<file path="src/rtl/square_period_meter.sv">
// Square-wave period / high-time meter: averages 2^AVG_LOG2 periods, flags
// stability within TOL cycles and loss of signal after TIMEOUT idle cycles.
module square_period_meter #(
    parameter int CNT_W    = 18,
    parameter int AVG_LOG2 = 2,
    parameter int STABLE_N = 4,
    parameter int TOL      = 2,
    parameter int TIMEOUT  = 2**18-1
) (
    input  logic             clk,
    input  logic             rst_n,
    input  logic             clr,
    input  logic             signal_in,
    output logic [CNT_W-1:0] period,
    output logic [CNT_W-1:0] high_time,
    output logic             valid,
    output logic             stable,
    output logic             lost
);
    localparam int ACC_W = CNT_W + AVG_LOG2;
    localparam int SMP_W = AVG_LOG2 + 1;
    localparam int DIF_W = CNT_W + 1;
    localparam int SC_W  = (STABLE_N < 1) ? 1 : $clog2(STABLE_N + 1);
    localparam logic [CNT_W-1:0] TIMEOUT_V = CNT_W'(TIMEOUT);
    localparam logic [SMP_W-1:0] LAST_SMP  = SMP_W'((1 << AVG_LOG2) - 1);
    localparam logic [SC_W-1:0]  STABLE_V  = SC_W'(STABLE_N);
    localparam logic [DIF_W-1:0] TOL_V     = DIF_W'(TOL);

    typedef enum logic {IDLE, MEASURE} state_t;
    state_t state, state_nxt;

    logic             s1, s2, s3;
    logic             rise, fall;
    logic             arm, timeout, sample;
    logic [CNT_W-1:0] cnt, hi_raw, prev_p, avg_p, avg_h;
    logic [ACC_W-1:0] acc_p, acc_h;
    logic [SMP_W-1:0] smp_cnt;
    logic [SC_W-1:0]  stable_cnt, stable_cnt_nxt;
    logic             have_prev, vld_p0, in_tol;

    function automatic logic [DIF_W-1:0] abs_diff(input logic [CNT_W-1:0] a,
                                                  input logic [CNT_W-1:0] b);
        return (a >= b) ? ({1'b0, a} - {1'b0, b}) : ({1'b0, b} - {1'b0, a});
    endfunction

    function automatic logic [SC_W-1:0] sat_inc(input logic [SC_W-1:0] v);
        return (v >= STABLE_V) ? STABLE_V : v + 1'b1;
    endfunction

    // Stage 0: synchroniser and edge detection
    always_ff @(posedge clk or negedge rst_n) begin
        if (!rst_n) begin
            s1 <= 1'b0;
            s2 <= 1'b0;
            s3 <= 1'b0;
        end else begin
            s1 <= signal_in;
            s2 <= s1;
            s3 <= s2;
        end
    end

    assign rise = s2 & ~s3;
    assign fall = ~s2 & s3;

    // Stage 1: cycle counter (saturating, so a dead input never wraps) and high-time capture
    always_ff @(posedge clk or negedge rst_n) begin
        if (!rst_n) begin
            cnt    <= '0;
            hi_raw <= '0;
        end else begin
            if (rise)
                cnt <= CNT_W'(1);
            else if (cnt != TIMEOUT_V)
                cnt <= cnt + 1'b1;
            if (fall)
                hi_raw <= cnt;
        end
    end

    always_ff @(posedge clk or negedge rst_n) begin
        if (!rst_n) state <= IDLE;
        else        state <= state_nxt;
    end

    always_comb begin
        state_nxt = state;
        arm       = 1'b0;
        timeout   = 1'b0;
        sample    = 1'b0;
        if (clr) begin
            state_nxt = IDLE;
        end else if (state == IDLE) begin
            if (rise) begin
                arm       = 1'b1;
                state_nxt = MEASURE;
            end
        end else if (cnt == TIMEOUT_V && !rise) begin
            timeout   = 1'b1;
            state_nxt = IDLE;
        end else if (rise) begin
            sample = 1'b1;
        end
    end

    assign avg_p          = acc_p[ACC_W-1 -: CNT_W];
    assign avg_h          = acc_h[ACC_W-1 -: CNT_W];
    assign in_tol         = abs_diff(avg_p, prev_p) <= TOL_V;
    assign stable_cnt_nxt = (have_prev && in_tol) ? sat_inc(stable_cnt) : '0;

    // Stage 2: window accumulation; vld_p0 marks a completed window, published next cycle
    always_ff @(posedge clk or negedge rst_n) begin
        if (!rst_n) begin
            acc_p      <= '0;
            acc_h      <= '0;
            smp_cnt    <= '0;
            vld_p0     <= 1'b0;
            period     <= '0;
            high_time  <= '0;
            valid      <= 1'b0;
            prev_p     <= '0;
            have_prev  <= 1'b0;
            stable_cnt <= '0;
            stable     <= 1'b0;
            lost       <= 1'b0;
        end else begin
            valid <= 1'b0;
            if (clr || timeout) begin
                acc_p      <= '0;
                acc_h      <= '0;
                smp_cnt    <= '0;
                vld_p0     <= 1'b0;
                have_prev  <= 1'b0;
                stable_cnt <= '0;
                stable     <= 1'b0;
                lost       <= timeout;
            end else begin
                acc_p  <= (vld_p0 ? '0 : acc_p) + (sample ? ACC_W'(cnt) : '0);
                acc_h  <= (vld_p0 ? '0 : acc_h) + (sample ? ACC_W'(hi_raw) : '0);
                vld_p0 <= sample && (smp_cnt == LAST_SMP);
                if (sample)
                    smp_cnt <= (smp_cnt == LAST_SMP) ? '0 : smp_cnt + 1'b1;
                if (arm)
                    lost <= 1'b0;
                // Stage 3: publish averages and update stability
                if (vld_p0) begin
                    period     <= avg_p;
                    high_time  <= avg_h;
                    valid      <= 1'b1;
                    prev_p     <= avg_p;
                    have_prev  <= 1'b1;
                    stable_cnt <= stable_cnt_nxt;
                    stable     <= (stable_cnt_nxt == STABLE_V);
                end
            end
        end
    end
endmodule

</file>
<file path="config.mk">
export PLATFORM = asap7
export DESIGN_NAME = square_period_meter
export DESIGN_NICKNAME = d
export VERILOG_FILES = /design/src/rtl/square_period_meter.sv
export SDC_FILE = /design/constraint.sdc
export NUM_CORES = 1
export LEC_CHECK = 0
export BUFFER_PORTS_ARGS = -buffer_cell BUFx3_ASAP7_75t_R
export CORE_MARGIN = 1
export CORE_UTILIZATION = 35
export CORNER = TC
export CTS_BUF_LIST = BUFx4_ASAP7_75t_R BUFx8_ASAP7_75t_R
export DETAILED_ROUTE_END_ITERATION = 7
export RECOVER_POWER = 100
export SETUP_SLACK_MARGIN = 10.0
export SLEW_MARGIN = 10
export SYNTH_ARGS = -nofsm -noshare
export SYNTH_HDL_FRONTEND = slang
export SYNTH_SLANG_ARGS = --single-unit
</file>
<file path="constraint.sdc">
# times in ps, capacitances in fF
create_clock -name clk -period 650 [get_ports clk]
set_input_delay 32.5 -clock clk [delete_from_list [all_inputs] [get_ports clk]]
set_output_delay 32.5 -clock clk [all_outputs]
set_load 1 [all_outputs]
</file>
==> results.ini, run 1 <==
[status]
status = complete, but fails checks
violations = slew limit

[timing]
hold_violations = 0
rsz0062_at_grt = false
relSlewSlack_pct = -37.2
period_share_pct = 90.4
fin_skew_ps = 6.00
setup_violations = 0
setup_slack_ps = 62.4
tightest_slew_ps = 439
min_period_ps = 588
finalSetupTns_ps = 0
fmax_mhz = 1700
report.final.slew_viol_count = 91

[setup_path]
r2r_start = acc_p[12]$_DFF_PN0_
arrival_ps = 646
cp-end-kind = flop
startpoint = acc_p[12]$_DFF_PN0_
rrSetupSlack_ps = 62
criticalPathCategory = reg -> reg
cp-start-kind = flop
critPathMaxFanout = 21
rr_endpoint = stable_cnt[1]$_DFFE_PN0P_
r2r_cells = 11
worstPathRequired_ps = 708

[routing]
vias = 9929
route.detailed.drc = 0
wl_per_cell_um = 2.19
viasPerCell = 7.20
drtIter0Drc = 232
first_pass_iters = 4
postRouteWirelength_mm = 3.02
postRouteAntennaNets = 0

[floorplanning]
initial_core_util_pct = 35.3
boundaryPins = 43
rows = 74
dieArea_sq_um = 490
core-area_sq_um = 401
dieWidth_um = 22.1
fp.dieH_um = 22.1

[clocking]
clock_tree.root_cell = BUFx4
clk_latency_ps = 83
clock_path_buffers = 2
numClockSinks = 126
cts.htree.levels = 4
numCtsBuffers = 17
tritoncts = built
clkTransAtPathRegs_ps = 18

[yosys]
synthCells = 1064
synth_fa_ha_area_share_pct = 3.54
synth-xor-area-share_pct = 10.3
synth_seq_cells = 126
ys.warnings.count = 1
ys_top_cells_by_area = DFFASRHQNx1 34%, XNOR2x2 7.1%, AND2x2 6.1%
yosysSeqAreaShare_pct = 33.7
yosys.area.top_type = DFFASRHQNx1
synth-simple-area-share_pct = 25.6
synth-async-reset-ratio_pct = 100
synth_compound_area_share_pct = 20.6
netlist_area_sq_um = 142
synth_top_area_share_pct = 33.7
synth.distinct_cells = 43
ys.flop_type = DFFASRHQNx1
synth_comb_area_leader = simple AND/OR/NAND/NOR gates
syn_avg_cell_area_sq_um = 0.133

[power]
p_leak_nw = 131
p_sw_share_pct = 34.5
internal_power_w = 0.000318
p_seq_share_pct = 36.2
power_density_nw_per_um2 = 3090
power_switching_w = 0.000168
ir_drop_mv = 1.63
comb_power_share_pct = 20.0
clock_power_share_pct = 43.8

[finish]
areaGrowthSynthToFinish_pct = 10.8
drive_above_1_share_pct = 37.9
fill_cells = 1978
diodes = 0
multiInputGateArea_sq_um = 85.1
regArea_sq_um = 47.8
final_net_count = 1226

[placed_design]
place_ws_ps = 73.3
dpl.hpwl_mm = 2.21
port-buffer-count = 42
finalWeightedCongestion = 0.581

[global_routing]
grt_max_degree = 91
grt_usage_pct = 7.63
grt_overflow = 0
grt_pass1_wl_mm = 4.78
grt_pass1_vias = 9227

[min_path]
holdPathEnd = lost$_DFFE_PN0P_
min_path_cells = 5
hp-class = in -> reg
min_from = clr

[flow_run]
maxCapViolCount = 0

## worst max-delay path, stage by stage, from the launching register on
cell and delay (ps):
DFFASRHQNx1 92, XNOR2x2 53, AND4x1 44, AND2x2 35
OAI21x1 18, OA211x2 71, OR2x2 38, OA211x2 35
OR5x1 46, OR5x1 52, OR4x1 52, OAI22x1 21
## worst max path at each step
stage                                      to  slack (ps)
floorplan                 acc_p[17]$_DFF_PN0_          13
global placement    stable_cnt[1]$_DFFE_PN0P_          79
detailed placement  stable_cnt[1]$_DFFE_PN0P_          73
CTS                       acc_p[17]$_DFF_PN0_          68
global route              acc_p[17]$_DFF_PN0_          45
finish              stable_cnt[1]$_DFFE_PN0P_          62
## synth_stat cells (25+ instances only)
library cell,number
INVx1,98
AOI21x1,34
NAND2x1,93
XOR2x2,26
NOR2x1,35
XNOR2x2,63
AND3x1,52
BUFx2,51
OA21x2,61
AO32x1,26
MAJx2,32
AO21x1,47
DFFASRHQNx1,126
OR3x1,25
OR2x2,65
AND2x2,99
## area by class of cell
| class | instances | share of cell area (%) |
|---|---|---|
| tie cells | 126 | 3.51 |
| clock inverters | 11 | 0.891 |
| repair buffers | 68 | 3.27 |
| clock buffers | 21 | 2.25 |
| flip-flops and latches | 126 | 30.4 |
| inverters | 98 | 2.74 |
| multi-input cells | 781 | 54.2 |
| well taps | 148 | 2.75 |
## registers in the layout, summed over array words and instances (netlist names)
signal      cells
acc_h          20
acc_p          20
cnt            18
hi_raw         18
high_time      18
prev_p         18
smp_cnt         3
stable_cnt      2
have_prev       1
lost            1
s1              1
s2              1
s3              1
stable          1
state           1
valid           1
vld_p0          1
## layout by cell type, fill, tap and decap left out, types with 3 or more instances in the layout
cell type      n
XOR2x2        26
OAI22x1       10
NAND2x1       93
BUFx3         12
OA21x2        61
OA211x2        7
MAJx2         32
TIEHIx1      126
AOI211x1       4
AO221x1       11
NOR3x1         3
AND4x1         9
INVx3          3
AOI22x1        4
OR5x1          9
AO31x2         4
AOI21x1       34
BUFx8         19
INVx4          3
BUFx2         56
OR2x2         65
NOR2x1        35
AO32x1        26
AO22x1        13
OR4x1          9
INVx1         97
OAI21x1       20
AND2x2        99
DFFASRHQNx1  126
AO21x1        47
AND3x1        52
FAx1           4
OR3x1         25
AO211x2        3
XNOR2x2       63
## metal layers
| metal | global-route usage, % | vias to the layer above | wire length (um) |
|---|---|---|---|
| M4 | 1.86 | 46 | 175 |
| M1 | - | 3784 | - |
| M5 | 1.15 | 0 | 32 |
| M2 | 18.3 | 5695 | 1280 |
| M3 | 15.7 | 404 | 1520 |
| M7 | 0 | - | 0 |
| M6 | 0 | 0 | 0 |
## cell families after synthesis
group	count (synthesis)
and+or+nand+nor	404
AOI/OAI and AO/OA	250
buffers and inverters	156
DFF	126
xor gates and xnor gates	91
adders and majority gates	36
other	1
## what timing repair did
action	4_1_cts	5_1_grt
endpoints found under the hold margin	16	0
hold buffers	8	0
setup buffers	0	0
resized for setup	0	0
## through the flow
stage	utilization, %	total power [W]	area (sq um)	std cells	hold slack [ps]
floorplan	-	0.000257	147	1189	11.3
global placement	38.0	0.000277	152	1339	36.6
detailed placement	38.0	0.000277	152	1339	36.6
CTS	39.3	0.000491	158	1379	5.13
global route	39.1	0.000504	157	1379	11.9
finish	39.1	0.000486	157	1379	16.6
## power by group through the flow
stage          logic (W)  registers [W]  clock network (W)
5_1_grt         0.000103       0.000177           0.000225
6_report       0.0000972       0.000176           0.000213
3_5_place_dp   0.0000977       0.000179                  0
2_1_floorplan  0.0000830       0.000174                  0
3_3_place_gp   0.0000977       0.000179                  0
4_1_cts        0.0000990       0.000176           0.000217
Note: power is estimated with default switching activity, not from simulation.
==> run 2: changes to the inputs <==
- CORE_ASPECT_RATIO: unset -> 1.4
==> run 2 against run 1 <==
The flow finishes with violations (capacitance limit, slew limit). Cell count grew 1.5%. Global-route usage shrank 0.080 points. Count of clock-buffer cells in the layout shrank 2. Worst hold slack lost 6.4 ps. Final area shrank 0.13%. Critical path type unchanged. Critical endpoint is now acc_h[15]$_DFF_PN0_.
==> results.ini, run 2 (synthesis gave the netlist of run 1 again) <==
[status]
status = complete, but fails checks  ; unchanged
violations = capacitance limit, slew limit  ; was slew limit

[setup_path]
cp-start-kind = flop  ; unchanged
r2r_start = s3$_DFF_PN0_  ; was acc_p[12]$_DFF_PN0_
startpoint = s3$_DFF_PN0_  ; was acc_p[12]$_DFF_PN0_
arrival_ps = 649  ; was 646 ps
critPathMaxFanout = 38  ; was 21
criticalPathCategory = reg -> reg  ; unchanged
cp-end-kind = flop  ; unchanged
worstPathRequired_ps = 696  ; was 708 ps

[flow_run]
maxCapViolCount = 1  ; was 0

[routing]
postRouteAntennaNets = 0  ; unchanged
viasPerCell = 7.04  ; was 7.20
postRouteWirelength_mm = 3.02  ; about the same
m3_length_mm = 1.70  ; was 1.52 mm
m4WireLength_um = 146  ; was 175 um
wl_per_cell_um = 2.16  ; was 2.19 um
vias = 9851  ; was 9929
m2_length_mm = 1.11  ; was 1.28 mm
route.detailed.drc = 0  ; unchanged
first_pass_iters = 4  ; unchanged
drtIter0Drc = 247  ; was 232

[placed_design]
dpl.hpwl_mm = 2.22  ; was 2.21 mm
place_ws_ps = 66.2  ; was 73.3 ps
finalWeightedCongestion = 0.539  ; was 0.581
post_dp_cell_area_sq_um = 153  ; was 152 sq um
port-buffer-count = 42  ; unchanged

[clocking]
clock_tree.root_cell = BUFx8  ; was BUFx4
clock_path_buffers = 2  ; unchanged
numClockSinks = 126  ; unchanged
cts.htree.levels = 4  ; unchanged
clk_latency_ps = 68  ; was 83 ps
tritoncts = built  ; unchanged
cts_resized = 0  ; unchanged
clkTransAtPathRegs_ps = 17  ; was 18 ps
numCtsBuffers = 17  ; unchanged

[floorplanning]
initial_core_util_pct = 35.6  ; was 35.3%
core-area_sq_um = 398  ; was 401 sq um
boundaryPins = 43  ; unchanged
dieWidth_um = 19.0  ; was 22.1 um
rows = 87  ; was 74
dieArea_sq_um = 491  ; was 490 sq um
fp.dieH_um = 25.8  ; was 22.1 um

[timing]
period_share_pct = 92.7  ; was 90.4%
relSlewSlack_pct = -85.1  ; was -37.2%
rsz0062_at_grt = false  ; unchanged
fin_skew_ps = 8.25  ; was 6.00 ps
fmax_mhz = 1660  ; was 1700 MHz
setup_violations = 0  ; unchanged
tightest_slew_ps = 592  ; was 439 ps
report.final.slew_viol_count = 127  ; was 91
hold_violations = 0  ; unchanged
setup_slack_ps = 47.4  ; was 62.4 ps
finalSetupTns_ps = 0  ; unchanged
min_period_ps = 603  ; was 588 ps

[finish]
fill_cells = 2073  ; was 1978
drive_above_1_share_pct = 37.6  ; was 37.9%
multiInputGateArea_sq_um = 85.1  ; unchanged
finish.utilization_pct = 39.4  ; was 39.1%
diodes = 0  ; unchanged
final_net_count = 1220  ; was 1226
largestRegisters = acc_h (20), acc_p (20)  ; unchanged
regArea_sq_um = 47.8  ; unchanged
areaGrowthSynthToFinish_pct = 10.7  ; was 10.8%
layout_common_cells = 126 x DFFASRHQNx1, 126 x TIEHIx1, 99 x AND2x2, 97 x INVx1, 93 x NAND2x1  ; unchanged
final_area_sq_um = 157  ; about the same

[global_routing]
grt_pass1_wl_mm = 4.73  ; was 4.78 mm
grt_overflow = 0  ; unchanged
grt_pass1_vias = 9241  ; was 9227
grt_usage_pct = 7.55  ; was 7.63%
grt_max_degree = 127  ; was 91

[power]
p_seq_share_pct = 36.6  ; was 36.2%
finalPower_w = 0.000482  ; was 0.000486 W
power_density_nw_per_um2 = 3070  ; was 3090 nW/um^2
internal_power_w = 0.000314  ; was 0.000318 W
p_leak_nw = 130  ; was 131 nW
comb_power_share_pct = 20.2  ; was 20.0%
ir_drop_mv = 1.35  ; was 1.63 mV
power_switching_w = 0.000168  ; about the same
clock_power_share_pct = 43.3  ; was 43.8%
p_sw_share_pct = 34.8  ; was 34.5%

[min_path]
hp-class = in -> reg  ; unchanged
min_from = clr  ; unchanged

[run 2: changes by cell type in the layout (fill, tap and decap cells not counted), sizes merged]
cell and change:
BUF -8, CKINVDC -2, INV +4
[run 2: critical path, stage by stage, from the launching register on]
cell and delay [ps]:
DFFASRHQNx1 83, INVx2 16, OR4x1 22, BUFx2 80
OR2x2 47, FAx1 27, FAx1 38, INVx1 13
AO32x1 36, AO32x1 43, AO32x1 42, AO21x1 33
AND2x2 23, AO21x1 21, XOR2x2 33, AND2x2 19
[run 2: what timing repair did]
item,CTS,global route
setup buffers,0,0
setup endpoints to repair,0,0
hold buffers,5,0
hold endpoints to repair,3,0
[run 2: stage by stage]
step | hold WS (ps) | instances
detailed placement | 36.7 | 1362
global placement | 36.8 | 1362
floorplan | 11.3 | 1189
global route | 5.92 | 1399
finish | 10.2 | 1399
CTS | 7.57 | 1399
[run 2: cell type report]
class                      count  share of cell area (%)
inverter                      98                    2.74
multi-input combinational    781                    54.3
tap                          174                    3.23
timing repair buffer          62                    2.98
clock buffer                  19                    2.12
tie                          126                    3.51
clock inverter                13                   0.697
sequential                   126                    30.4
[run 2: metal layers]
metal,track usage [%],up-vias,part of all wire [%]
M7,0,-,0
M6,0,0,0
M5,2.17,0,2.3
M4,1.37,50,4.8
M3,17.6,375,56
M2,15.2,5654,37
M1,-,3772,-
[run 2: path summary, 6_finish.rpt]
path	to	slack, ps	depth (start not counted)
min reg2reg	s2$_DFF_PN0_	45	1
max reg2reg	acc_h[15]$_DFF_PN0_	47	15
max	acc_h[15]$_DFF_PN0_	47	15
min	lost$_DFFE_PN0P_	10	4
min in group asynchronous	lost$_DFFE_PN0P_	111	2
max in group asynchronous	prev_p[13]$_DFFE_PN0P_	409	2
[run 2: power by group through the flow]
| stage | sequential [W] | clock [W] | combinational (W) |
|---|---|---|---|
| final | 0.000176 | 0.000208 | 0.0000971 |
| after global routing | 0.000177 | 0.000220 | 0.000103 |
| after CTS | 0.000176 | 0.000213 | 0.0000992 |
| after detailed placement | 0.000179 | 0 | 0.0000983 |
| after global placement | 0.000180 | 0 | 0.0000979 |
| after floorplan | 0.000174 | 0 | 0.0000830 |
==> run 3: changes to the inputs <==
- clock period: 650 -> 610 ps (I/O delays scaled with it)
==> run 3 against run 2 <==
The flow finishes with violations (slew limit). Register-to-register slack got worse by 22 ps. Power increased by 7.6%. Die area unchanged. Largest power group unchanged. Combinational power increased by 7%. Largest cell class unchanged. Clock power increased by 9%. Sequential power increased by 6%.
==> results.ini, run 3 (synthesis gave the netlist of run 1 again) <==
[routing]
vias = 9901  ; was 9851
wl_per_cell_um = 2.12  ; was 2.16 um
postRouteWirelength_mm = 3.00  ; was 3.02 mm
first_pass_iters = 4  ; unchanged
m2_length_mm = 1.11  ; about the same
postRouteAntennaNets = 0  ; unchanged
drtIter0Drc = 229  ; was 247
m3_length_mm = 1.68  ; was 1.70 mm
m4WireLength_um = 149  ; was 146 um
route.detailed.drc = 0  ; unchanged
viasPerCell = 7.02  ; was 7.04

[clocking]
clock_tree.root_cell = BUFx8  ; unchanged
tritoncts = built  ; unchanged
holdBufCountCts = 5  ; unchanged
numCtsBuffers = 17  ; unchanged
clk_latency_ps = 65  ; was 68 ps
postCtsSetupBuffers = 0  ; unchanged
cts_resized = 0  ; unchanged
cts.htree.levels = 4  ; unchanged
clock_path_buffers = 2  ; unchanged
clkTransAtPathRegs_ps = 17  ; about the same
numClockSinks = 126  ; unchanged

[setup_path]
crit_top_cell = AO32x1  ; unchanged
worstPathRequired_ps = 656  ; was 696 ps
cp-end-kind = flop  ; unchanged
crit_family = compound AO/OA/AOI/OAI gates  ; unchanged
crit_chain = INVx1 -> AND3x1 -> NAND2x1 -> OR3x1 -> FAx1 -> FAx1 -> OA21x2 -> OA21x2 -> OAI22x1 -> AO32x1 -> AO32x1 -> AO21x1 -> AO32x1 -> AO32x1 -> XNOR2x2 -> AND2x2  ; was INVx2 -> OR4x1 -> BUFx2 -> OR2x2 -> FAx1 -> FAx1 -> INVx1 -> AO32x1 -> AO32x1 -> AO32x1 -> AO21x1 -> AND2x2 -> AO21x1 -> XOR2x2 -> AND2x2
cp-start-kind = flop  ; unchanged
max_stage_delay_ps = 66  ; was 83 ps
arrival_ps = 630  ; was 649 ps
cp_slowest_cell = DFFASRHQNx1  ; unchanged
criticalPathCategory = reg -> reg  ; unchanged
critPathMaxFanout = 7  ; was 38
cp.buffers_inverters = 1  ; was 3

[status]
status = complete, but fails checks  ; unchanged
violations = slew limit  ; was capacitance limit, slew limit

[timing]
hold_violations = 0  ; unchanged
setup_violations = 0  ; unchanged
rsz0062_at_grt = false  ; unchanged
relSlewSlack_pct = -0.294  ; was -85.1%
finalSetupTns_ps = 0  ; unchanged
tightest_slew_ps = 321  ; was 592 ps
report.final.slew_viol_count = 8  ; was 127
period_share_pct = 95.8  ; was 92.7%
min_period_ps = 584  ; was 603 ps
hold_ws_ps = 9.29  ; was 10.2 ps
fmax_mhz = 1710  ; was 1660 MHz
fin_skew_ps = 4.82  ; was 8.25 ps

[power]
power_density_nw_per_um2 = 3270  ; was 3070 nW/um^2
clock_power_share_pct = 43.8  ; was 43.3%
p_sw_share_pct = 35.9  ; was 34.8%
ir_drop_mv = 1.30  ; was 1.35 mV
finalPower_w = 0.000518  ; was 0.000482 W
p_leak_nw = 132  ; was 130 nW
internal_power_w = 0.000332  ; was 0.000314 W
p_seq_share_pct = 36.1  ; was 36.6%
comb_power_share_pct = 20.1  ; was 20.2%
power_switching_w = 0.000186  ; was 0.000168 W

[global_routing]
grt_max_degree = 127  ; unchanged
grt_pass1_wl_mm = 4.75  ; was 4.73 mm
grt_overflow = 0  ; unchanged
grt_pass1_vias = 9329  ; was 9241
grt_usage_pct = 7.57  ; was 7.55%

[floorplanning]
dieWidth_um = 19.0  ; unchanged
rows = 87  ; unchanged
dieArea_sq_um = 491  ; unchanged
boundaryPins = 43  ; unchanged
core-area_sq_um = 398  ; unchanged
fp.dieH_um = 25.8  ; unchanged
initial_core_util_pct = 35.6  ; unchanged

[finish]
largestRegisters = acc_h (20), acc_p (20)  ; unchanged
areaGrowthSynthToFinish_pct = 11.7  ; was 10.7%
fill_cells = 2065  ; was 2073
diodes = 0  ; unchanged
instances_no_fill = 1411  ; was 1399
final_net_count = 1232  ; was 1220
drive_above_1_share_pct = 38.4  ; was 37.6%
layout_common_cells = 126 x DFFASRHQNx1, 126 x TIEHIx1, 99 x AND2x2, 95 x INVx1, 93 x NAND2x1  ; was 126 x DFFASRHQNx1, 126 x TIEHIx1, 99 x AND2x2, 97 x INVx1, 93 x NAND2x1

[flow_run]
maxCapViolCount = 0  ; was 1

[placed_design]
place_inst = 1370  ; was 1362
finalWeightedCongestion = 0.568  ; was 0.539
dpl.hpwl_mm = 2.20  ; was 2.22 mm
port-buffer-count = 42  ; unchanged

[min_path]
hp-class = in -> reg  ; unchanged

[run 3: cell count changes in the layout (fill, tap and decap cells not counted), sizes merged]
cell     delta
BUF        +11
INV         -1
CKINVDC     +2
[run 3: tightest hold or removal path: cells and delay by family]
family	cells	cell delay [ps]
buffers and inverters	3	42
AO/OA/AOI/OAI	1	16
[run 3: cell type report]
class                           instances  area, sq um  area share, %
Multi-Input combinational cell        781         85.1           53.8
Sequential cell                       126         47.8           30.2
Timing Repair Buffer                   74         5.67           3.58
Tie cell                              126         5.51           3.48
Tap cell                              174         5.07           3.20
Inverter                               98         4.33           2.73
Clock buffer                           18         3.15           1.99
Clock inverter                         14         1.75           1.10
[run 3: final timing paths]
kind	start	endpoint	slack, ps	cells past startpoint
max	s2$_DFF_PN0_	acc_p[17]$_DFF_PN0_	26	16
min	clr	lost$_DFFE_PN0P_	9	4
max reg2reg	s2$_DFF_PN0_	acc_p[17]$_DFF_PN0_	26	16
min reg2reg	s1$_DFF_PN0_	s2$_DFF_PN0_	46	1
max in group asynchronous	rst_n	acc_h[15]$_DFF_PN0_	426	5
min in group asynchronous	rst_n	s1$_DFF_PN0_	12	4
[run 3: through the flow]
| step | util [%] | area [sq um] | setup WS, ps |
|---|---|---|---|
| floorplan | - | 148 | 10.4 |
| global placement | 38.6 | 154 | 47.5 |
| detailed placement | 38.6 | 154 | 41.7 |
| CTS | 39.9 | 159 | 39.5 |
| global route | 39.8 | 158 | 14.0 |
| finish | 39.8 | 158 | 25.9 |
[run 3: power by group through the flow]
stage | registers [W] | clock network (W) | logic [W]
floorplan | 0.000186 | 0 | 0.0000887
global placement | 0.000191 | 0 | 0.000104
detailed placement | 0.000191 | 0 | 0.000105
CTS | 0.000187 | 0.000231 | 0.000106
global route | 0.000188 | 0.000239 | 0.000109
finish | 0.000187 | 0.000227 | 0.000104
[run 3: routing by layer]
metal	vias up	share of wire [%]	track usage, %
M7	-	0	0
M3	358	56	17.6
M6	0	0	0
M5	0	2.0	1.90
M1	3797	-	-
M4	49	5.0	1.37
M2	5697	37	15.5
